### src/rtl/fewcore_pkg.sv
// Shared fewcore definitions: load opcode, funct3 encodings, memory-stage state
// and the load decode helpers used by the read stage.
package fewcore_pkg;

   localparam logic [6:0] OPC_LOAD = 7'b0000011;

   localparam logic [2:0] F3_LB  = 3'b000;
   localparam logic [2:0] F3_LH  = 3'b001;
   localparam logic [2:0] F3_LW  = 3'b010;
   localparam logic [2:0] F3_LBU = 3'b100;
   localparam logic [2:0] F3_LHU = 3'b101;

   typedef enum logic {IDLE, WAIT} state_t;

   // A load opcode with an undefined funct3 is handled as an ordinary pass-through.
   function automatic logic is_load(input logic [11:0] code);
      logic r;
      case (code[9:7])
         F3_LB, F3_LH, F3_LW, F3_LBU, F3_LHU: r = (code[6:0] == OPC_LOAD);
         default:                             r = 1'b0;
      endcase
      return r;
   endfunction

   function automatic logic is_misaligned(input logic [2:0] funct3, input logic [1:0] off);
      logic r;
      case (funct3)
         F3_LH, F3_LHU: r = off[0];
         F3_LW:         r = (off != 2'b00);
         default:       r = 1'b0;
      endcase
      return r;
   endfunction

endpackage

### src/rtl/mem_read_if.sv
// Data-memory read port: request/address out of the load stage, ready/data back.
interface mem_read_if #(parameter int XLEN = 32);
   logic            memReadReq;
   logic [XLEN-1:0] memAddress;
   logic            memReady;
   logic [XLEN-1:0] memData;

   modport master (output memReadReq, memAddress, input memReady, memData);
   modport slave  (input memReadReq, memAddress, output memReady, memData);
endinterface

### src/rtl/mem_read_load_align.sv
// Combinational lane select and sign/zero extension of a loaded word.
module load_align
   import fewcore_pkg::*;
#(
   parameter int XLEN = 32
) (
   input  logic [XLEN-1:0] memData,
   input  logic [1:0]      addr,
   input  logic [2:0]      funct3,
   output logic [XLEN-1:0] result
);

   logic [7:0]  byte_lane;
   logic [15:0] half_lane;

   always_comb begin
      case (addr)
         2'd0:    byte_lane = memData[7:0];
         2'd1:    byte_lane = memData[15:8];
         2'd2:    byte_lane = memData[23:16];
         default: byte_lane = memData[31:24];
      endcase
      half_lane = addr[1] ? memData[31:16] : memData[15:0];
   end

   always_comb begin
      case (funct3)
         F3_LB:   result = {{(XLEN-8){byte_lane[7]}}, byte_lane};
         F3_LBU:  result = {{(XLEN-8){1'b0}}, byte_lane};
         F3_LH:   result = {{(XLEN-16){half_lane[15]}}, half_lane};
         F3_LHU:  result = {{(XLEN-16){1'b0}}, half_lane};
         default: result = memData;
      endcase
   end

endmodule

### src/rtl/mem_read.sv
// Load-side memory stage: issues word reads for loads, waits on memReady with a
// timeout, and drives the register-file write port; other instructions pass through.
module mem_read
   import fewcore_pkg::*;
#(
   parameter int TIMEOUT = 16,
   parameter int XLEN    = 32
) (
   input  logic            clk,
   input  logic            rst,
   input  logic            validIn,
   input  logic            writeEnabled,
   input  logic [11:0]     code,
   input  logic [4:0]      rd,
   input  logic [XLEN-1:0] dataAlu,
   mem_read_if.master      mem,
   output logic [4:0]      rdAddress,
   output logic            writeEnabled_echo,
   output logic [XLEN-1:0] dataOut,
   output logic            stall,
   output logic            misaligned,
   output logic            busError
);

   localparam int CW = (TIMEOUT > 1) ? $clog2(TIMEOUT) : 1;
   localparam logic [CW-1:0] CNT_LAST = CW'(TIMEOUT - 1);

   state_t          state, state_d;
   logic [CW-1:0]   cnt, cnt_d;
   logic            req_q, req_d;
   logic [XLEN-1:0] maddr_q, maddr_d;
   logic [4:0]      rd_l, rd_l_d;
   logic [2:0]      f3_l, f3_l_d;
   logic [1:0]      off_l, off_l_d;
   logic            we_l, we_l_d;
   logic [4:0]      rda_d;
   logic            wee_d, mis_d, berr_d;
   logic [XLEN-1:0] dout_d;
   logic [XLEN-1:0] load_data;

   load_align #(.XLEN(XLEN)) u_align (
      .memData (mem.memData),
      .addr    (off_l),
      .funct3  (f3_l),
      .result  (load_data)
   );

   assign mem.memReadReq = req_q;
   assign mem.memAddress = maddr_q;
   assign stall          = (state == WAIT);

   always_comb begin
      state_d = state;
      cnt_d   = cnt;
      req_d   = req_q;
      maddr_d = maddr_q;
      rd_l_d  = rd_l;
      f3_l_d  = f3_l;
      off_l_d = off_l;
      we_l_d  = we_l;
      rda_d   = rdAddress;
      dout_d  = dataOut;
      wee_d   = 1'b0;
      mis_d   = 1'b0;
      berr_d  = 1'b0;
      unique case (state)
         IDLE: begin
            if (validIn) begin
               if (is_load(code)) begin
                  // Misaligned loads are dropped here; the write port keeps its old value.
                  if (is_misaligned(code[9:7], dataAlu[1:0])) begin
                     mis_d = 1'b1;
                  end else begin
                     state_d = WAIT;
                     req_d   = 1'b1;
                     maddr_d = {dataAlu[XLEN-1:2], 2'b00};
                     rd_l_d  = rd;
                     f3_l_d  = code[9:7];
                     off_l_d = dataAlu[1:0];
                     we_l_d  = writeEnabled;
                     cnt_d   = '0;
                  end
               end else begin
                  rda_d  = rd;
                  dout_d = dataAlu;
                  wee_d  = writeEnabled && (rd != 5'd0);
               end
            end
         end
         WAIT: begin
            // Data arriving on the last allowed cycle still completes the load.
            if (mem.memReady) begin
               state_d = IDLE;
               req_d   = 1'b0;
               dout_d  = load_data;
               rda_d   = rd_l;
               wee_d   = we_l && (rd_l != 5'd0);
            end else if (cnt == CNT_LAST) begin
               state_d = IDLE;
               req_d   = 1'b0;
               berr_d  = 1'b1;
            end else begin
               cnt_d = cnt + 1'b1;
            end
         end
      endcase
   end

   always_ff @(posedge clk) begin
      if (rst) begin
         state             <= IDLE;
         cnt               <= '0;
         req_q             <= 1'b0;
         maddr_q           <= '0;
         rd_l              <= '0;
         f3_l              <= '0;
         off_l             <= '0;
         we_l              <= 1'b0;
         rdAddress         <= '0;
         writeEnabled_echo <= 1'b0;
         dataOut           <= '0;
         misaligned        <= 1'b0;
         busError          <= 1'b0;
      end else begin
         state             <= state_d;
         cnt               <= cnt_d;
         req_q             <= req_d;
         maddr_q           <= maddr_d;
         rd_l              <= rd_l_d;
         f3_l              <= f3_l_d;
         off_l             <= off_l_d;
         we_l              <= we_l_d;
         rdAddress         <= rda_d;
         writeEnabled_echo <= wee_d;
         dataOut           <= dout_d;
         misaligned        <= mis_d;
         busError          <= berr_d;
      end
   end

endmodule

### src/flat_wrapper.sv
// flat-port wrapper written by rule: the top's interface ports become plain ports
module mem_read_flat import fewcore_pkg::*;
#(
   parameter int TIMEOUT = 16,
   parameter int XLEN    = 32
)
  (clk, rst, validIn, writeEnabled, code, rd, dataAlu, rdAddress, writeEnabled_echo, dataOut, stall, misaligned, busError, mem_memReadReq, mem_memAddress, mem_memReady, mem_memData);
  mem_read_if #(.XLEN(XLEN)) mem_i ();
  input  logic clk;
  input  logic rst;
  input  logic validIn;
  input  logic writeEnabled;
  input  logic [11:0] code;
  input  logic [4:0] rd;
  input  logic [XLEN-1:0] dataAlu;
  output logic [4:0] rdAddress;
  output logic writeEnabled_echo;
  output logic [XLEN-1:0] dataOut;
  output logic stall;
  output logic misaligned;
  output logic busError;
  output wire logic [$bits(mem_i.memReadReq)-1:0] mem_memReadReq;
  output wire logic [$bits(mem_i.memAddress)-1:0] mem_memAddress;
  input wire logic [$bits(mem_i.memReady)-1:0] mem_memReady;
  input wire logic [$bits(mem_i.memData)-1:0] mem_memData;
  assign mem_memReadReq = mem_i.memReadReq;
  assign mem_memAddress = mem_i.memAddress;
  assign mem_i.memReady = mem_memReady;
  assign mem_i.memData = mem_memData;
  mem_read #(.TIMEOUT(TIMEOUT), .XLEN(XLEN)) u_core (.clk(clk), .rst(rst), .validIn(validIn), .writeEnabled(writeEnabled), .code(code), .rd(rd), .dataAlu(dataAlu), .mem(mem_i), .rdAddress(rdAddress), .writeEnabled_echo(writeEnabled_echo), .dataOut(dataOut), .stall(stall), .misaligned(misaligned), .busError(busError));
endmodule
### config.mk
export PLATFORM = asap7
export DESIGN_NAME = mem_read_flat
export DESIGN_NICKNAME = d
export VERILOG_FILES = /design/src/rtl/fewcore_pkg.sv /design/src/rtl/mem_read_if.sv /design/src/rtl/mem_read_load_align.sv /design/src/rtl/mem_read.sv /design/src/flat_wrapper.sv
export SDC_FILE = /design/constraint.sdc
export NUM_CORES = 1
export LEC_CHECK = 0
export BUFFER_PORTS_ARGS = -buffer_cell BUFx4_ASAP7_75t_R
export CORE_MARGIN = 1.5
export CORE_UTILIZATION = 49
export CORNER = WC
export DETAILED_ROUTE_END_ITERATION = 16
export PLACE_DENSITY = 0.79
export SKIP_CTS_REPAIR_TIMING = 1
export SYNTH_ARGS = -nofsm -noshare
export SYNTH_HDL_FRONTEND = slang
export SYNTH_SLANG_ARGS = --single-unit
### constraint.sdc
# times in ps, capacitances in fF
create_clock -name clk -period 440 [get_ports clk]
set_input_delay 88 -clock clk [delete_from_list [all_inputs] [get_ports clk]]
set_output_delay 88 -clock clk [all_outputs]
set_load 3 [all_outputs]
==> results.py, run 1 <==
metrics = {
    "synth": {
        "synth_area_leader_cell": "DFFHQNx1",
        "ys.flop_type": "DFFHQNx1",
        "ys_types": 31,
        "ys_seq_area_share_pct": 33.9,
        "ys_warn_count": 1,
        "synth_cells": 620,
        "syn_area_per_cell_um2": 0.121,
        "ys_top_cells_by_area": "DFFHQNx1, BUFx2, OA211x2, OA21x2, AO21x1",
        "synth_area_um2": 74.7,
        "yosysTopAreaCellShare_pct": 33.9,
        "ys_ff_latch": 87,
        "synthArstFlopShare_pct": 0,
    },
    "cells_and_area": {
        "final_nets": 785,
        "layout_commonest_cell": "BUFx4",
        "drive_gt1_share_pct": 50.1,
        "mostFrequentLayoutCells": "BUFx4, DFFHQNx1, INVx1",
        "layoutNonFillerInstCount": 794,
        "fin_util_pct": 59.0,
        "insertedDiodeCount": 0,
        "num-fill-cells": 777,
        "area_delta_synth_final_pct": 18.0,
    },
    "timing": {
        "slew_headroom_pct": 65.6,
        "max_clock_freq_mhz": 2390,
        "period_minus_slack_ps": 419,
        "fin_crit_sh_pct": 95.2,
        "finalSetupViolations": 0,
        "grt_setup_unrepaired": "false",
        "skew_ps": 7.30,
        "worstMarginPinSlew_ps": 110,
        "hold_violations": 0,
        "finalMaxSlewViolations": 0,
    },
    "clock_tree": {
        "cts_root_buf": "BUFx4",
        "cts_made_buffers": 9,
        "insertion_delay_ps": 96,
        "clk_pin_slew_ps": 40,
        "clock-sinks": 87,
        "tritoncts": "built",
        "clockBufferDepth": 2,
        "htree_levels": 3,
    },
    "route": {
        "wl_m3_um": 789,
        "top_layer_used": "M5",
        "wl_mm": 1.78,
        "wl_m4_um": 196,
        "drc": 0,
        "drtAntennaViolNets": 0,
        "vias_per_cell": 7.12,
        "drtPass1Iterations": 4,
        "drt_iter0_drc": 190,
        "vias": 5652,
        "wl_m2_um": 632,
        "wl_per_cell_um": 2.24,
    },
    "critical_path": {
        "crit_type": "reg -> reg",
        "path_cells": "BUFx2 -> BUFx5 -> NOR2x1 -> NAND2x1 -> OR3x1 -> NAND3x1 -> AND2x2",
        "crit_required_ps": 518,
        "regToRegEndpoint": "u_core.cnt[2]$_SDFFE_PP0P_",
        "crit_family": "simple AND/OR/NAND/NOR gates",
        "cp_max_fo": 35,
        "crit_arrival_ps": 497,
        "slowest_stage": "DFFHQNx2",
        "critPathMaxStageDelay_ps": 110,
        "r2r_slack_ps": 21,
        "cp-start-kind": "flop",
        "rr_worst_depth": 7,
        "critPathBufInv": 2,
        "r2r-start": "u_core.stall$_SDFF_PP0_",
        "crit_cells": 7,
        "endpoint_kind": "flop",
    },
    "floorplan": {
        "initial_core_util_pct": 50.0,
        "pin_count": 160,
        "die_w_um": 15.4,
        "die_y_um": 15.4,
        "rows": 45,
        "core_region_area_um2": 150,
        "dieArea_um2": 236,
    },
    "run_status": {
        "status": "completed",
    },
    "hold_path": {
        "whs_endpoint": "u_core.cnt[3]$_SDFFE_PP0P_",
        "hold_path.class": "in -> reg",
        "worstHoldStart": "rst",
        "whs_path_depth": 2,
    },
    "global_routing": {
        "grt_pass1_wl_mm": 2.68,
        "grt_max_degree": 41,
        "grt_pass1_vias": 5316,
        "grtUsageTotal_pct": 9.06,
        "overflow": 0,
    },
    "power": {
        "p_per_area_nw_per_um2": 4110,
        "ir_drop_mv": 1.27,
        "finalPower_mw": 0.362,
        "p_leak_nw": 1310,
    },
    "place": {
        "dp_hpwl_mm": 1.42,
        "portBuffers": 155,
        "gp_congestion": 0.563,
        "placed_cells": 776,
    },
    "flow_run": {
        "maxCapViolCount": 0,
    },
}
logic make-up after synthesis:
kind of cell,count (synthesis),share of synthesized area [%]
buffers and inverters,207,18.4
flip-flops,87,33.9
AND/OR/NAND/NOR,111,13.6
other,1,0.0585
AO/OA/AOI/OAI,214,33.9
metal layers:
metal	global-route usage, %	vias up
M3	17.0	385
M2	18.6	2924
M7	0	-
M6	0	0
M1	-	2227
M5	5.31	0
M4	3.65	116
synthesized netlist by cell type, drive strengths merged, types with 5 or more instances:
master / instances
AND2: 25
AO21: 50
AO211: 16
AO22: 5
AO221: 12
AO32: 31
BUF: 123
DFFHQN: 87
INV: 84
NAND2: 50
NOR2: 6
OA21: 43
OA211: 48
OR2: 6
OR4: 7
area by class of cell:
type,instances,area [um2],share of cell area [%]
inverter,84,3.72,4.21
multi-input combinational,325,35.6,40.3
sequential,87,25.4,28.8
clock buffer,16,1.65,1.87
tap,90,2.62,2.97
timing repair buffer,190,19.2,21.7
tie,2,0.0875,0.0992
through the flow:
stage | setup TNS, ps | worst slack, ps | area (um2) | hold slack [ps]
2_1_floorplan | -1174 | -34.7 | 74.8 | 87.7
3_3_place_gp | -2008 | -35.9 | 86.3 | 90.8
3_5_place_dp | -2139 | -40.0 | 86.3 | 91.0
4_1_cts | -13.9 | -13.9 | 87.9 | 24.0
5_1_grt | 0 | 9.75 | 88.2 | 21.1
6_report | 0 | 21.1 | 88.2 | 29.3
worst max-delay path by stage:
stage | start | endpoint | slack [ps]
finish | u_core.stall$_SDFF_PP0_ | u_core.cnt[2]$_SDFFE_PP0P_ | 21
global route | u_core.stall$_SDFF_PP0_ | stall | 10
CTS | u_core.stall$_SDFF_PP0_ | stall | -14
detailed placement | code[6] | u_core.dataOut[25]$_SDFFE_PP0P_ | -40
global placement | code[6] | u_core.dataOut[28]$_SDFFE_PP0P_ | -36
floorplan | code[6] | u_core.f3_l[0]$_SDFFE_PP0P_ | -35
flip-flops by register name, indices dropped and copies added (netlist names), 2 cells and up:
signal / flops
u_core.cnt: 4
u_core.dataOut: 32
u_core.f3_l: 3
u_core.mem.memAddress: 30
u_core.off_l: 2
u_core.rdAddress: 5
u_core.rd_l: 5
power by group:
part           switching, mW  internal, mW  total, mW
logic                 0.0267        0.0355     0.0632
clock network         0.0589        0.0495      0.108
registers            0.00161         0.189      0.191
No activity file was read; power rests on OpenSTA's default activity.
==> inputs of run 2 (changes only) <==
- CORE_UTILIZATION: 49 -> 54
- PLACE_DENSITY: 0.79 -> 0.82
- clock period: 440 -> 410 ps (I/O delays scaled with it)
==> results.py, run 2 (synthesis gave the netlist of run 1 again) <==
metrics = {
    "critical_path": {
        "path_cells": "BUFx3 -> NAND2x2 -> OR3x1 -> BUFx10 -> NAND2x1 -> OA211x2",
        "rr_worst_depth": 6,
        "crit_type": "reg -> reg",
        "crit_required_ps": 484,
        "r2r-start": "u_core.stall$_SDFF_PP0_",
        "regToRegEndpoint": "u_core.mem.memAddress[22]$_SDFFE_PP0P_",
        "cp_max_fo": 42,
        "critPathMaxStageDelay_ps": 107,
        "r2r_slack_ps": 8,
        "cp-start-kind": "flop",
        "endpoint_kind": "flop",
        "crit_arrival_ps": 475,
        "critPathBufInv": 2,
        "crit_family": "simple AND/OR/NAND/NOR gates",
        "slowest_stage": "DFFHQNx2",
    },
    "timing": {
        "hold_violations": 0,
        "fin_ws_ps": 8.37,
        "fin_tns_setup_ps": 0,
        "slew_headroom_pct": 61.2,
        "grt_setup_unrepaired": "true",
        "period_minus_slack_ps": 402,
        "fin_worst_hold_slack_ps": 18.8,
        "skew_ps": 6.16,
        "max_clock_freq_mhz": 2490,
        "worstMarginPinSlew_ps": 124,
        "finalMaxSlewViolations": 0,
        "finalSetupViolations": 0,
        "fin_crit_sh_pct": 98.0,
    },
    "run_status": {
        "status": "completed",
    },
    "cells_and_area": {
        "layout_commonest_cell": "BUFx4",
        "top_register": "u_core.dataOut",
        "insertedDiodeCount": 0,
        "area_delta_synth_final_pct": 18.6,
        "final_nets": 789,
        "layoutNonFillerInstCount": 794,
        "mostFrequentLayoutCells": "BUFx4, DFFHQNx1, INVx1",
        "drive_gt1_share_pct": 51.0,
        "fin_util_pct": 65.2,
        "fin_area_um2": 88.6,
        "largest_reg_flops": 32,
    },
    "floorplan": {
        "pin_count": 160,
        "die_y_um": 14.8,
        "die_w_um": 14.8,
        "core_region_area_um2": 136,
        "rows": 43,
        "initial_core_util_pct": 54.9,
        "dieArea_um2": 218,
    },
    "clock_tree": {
        "htree_levels": 3,
        "clock-sinks": 87,
        "clockBufferDepth": 2,
        "clk_pin_slew_ps": 38,
        "tritoncts": "built",
        "cts_root_buf": "BUFx4",
        "insertion_delay_ps": 95,
        "cts_made_buffers": 9,
    },
    "power": {
        "p_leak_nw": 1330,
        "finalPower_mw": 0.389,
        "p_per_area_nw_per_um2": 4390,
        "ir_drop_mv": 2.07,
    },
    "global_routing": {
        "grtUsageTotal_pct": 9.77,
        "top_usage_layer": "M2",
        "overflow": 0,
        "m2_usage_pct": 21.6,
        "grt_max_degree": 43,
        "grt_pass1_wl_mm": 2.71,
        "grt.m4_usage_pct": 3.99,
        "grt_use_m3_pct": 18.0,
        "grt_pass1_vias": 5417,
    },
    "route": {
        "drtAntennaViolNets": 0,
        "vias_per_cell": 7.28,
        "drt_iter0_drc": 95,
        "drtPass1Iterations": 4,
        "wl_mm": 1.78,
        "drc": 0,
        "wl_per_cell_um": 2.24,
        "vias": 5777,
    },
    "hold_path": {
        "whs_endpoint": "u_core.stall$_SDFF_PP0_",
        "worstHoldStart": "rst",
        "hold_path.class": "in -> reg",
        "whs_path_depth": 2,
    },
    "place": {
        "pre_cts_slack_ps": -63.4,
        "postPlaceCellArea_um2": 86.4,
        "placed_cells": 775,
        "gp_congestion": 0.587,
        "dp_hpwl_mm": 1.41,
        "portBuffers": 155,
    },
    "flow_run": {
        "maxCapViolCount": 0,
    },
}
run 2: cell count changes in the layout (fill, tap and decap cells not counted):
cell and delta:
BUFx2 +1, BUFx10 +1, INVx2 +1, AO32x2 +1
INVx3 +1, AO32x1 -1, BUFx5 +1, BUFx3 +2
NAND2x2 +1, INVx1 -2, NAND2x1 -1, BUFx6f -1
run 2: how the worst max path moves through the flow:
stage,from,endpoint,slack (ps),cells past startpoint
finish,u_core.stall$_SDFF_PP0_,u_core.mem.memAddress[22]$_SDFFE_PP0P_,8,6
global route,u_core.stall$_SDFF_PP0_,stall,-2,3
CTS,u_core.stall$_SDFF_PP0_,stall,-52,3
detailed placement,code[6],u_core.dataOut[12]$_SDFFE_PP0P_,-63,8
global placement,code[6],u_core.dataOut[16]$_SDFFE_PP0P_,-58,8
floorplan,code[6],u_core.f3_l[0]$_SDFFE_PP0P_,-59,9
run 2: worst register-to-register path, stage by stage, from the launching register on:
cell and delay, ps:
DFFHQNx2 107, BUFx3 43, NAND2x2 21, OR3x1 63, BUFx10 60, NAND2x1 42, OA211x2 43
run 2: area by class of cell:
| class | instances | area, um2 |
|---|---|---|
| clock buffer | 16 | 1.65 |
| tie | 2 | 0.0875 |
| timing repair buffer | 194 | 19.6 |
| multi-input combinational | 325 | 35.6 |
| tap | 86 | 2.51 |
| inverter | 84 | 3.76 |
| fill | 703 | 47.4 |
| sequential | 87 | 25.4 |
run 2: routing by layer:
metal  wire [um]  vias to the layer above
M7             0                        -
M6             0                        0
M5           131                        2
M4           214                      107
M3           781                      430
M2           649                     3003
M1             -                     2235
run 2: power breakdown:
| group | switching, mW | internal (mW) | total [mW] |
|---|---|---|---|
| Combinational | 0.0288 | 0.0382 | 0.0681 |
| Sequential | 0.00170 | 0.202 | 0.204 |
| Clock | 0.0635 | 0.0531 | 0.117 |
| Total | 0.0939 | 0.294 | 0.389 |
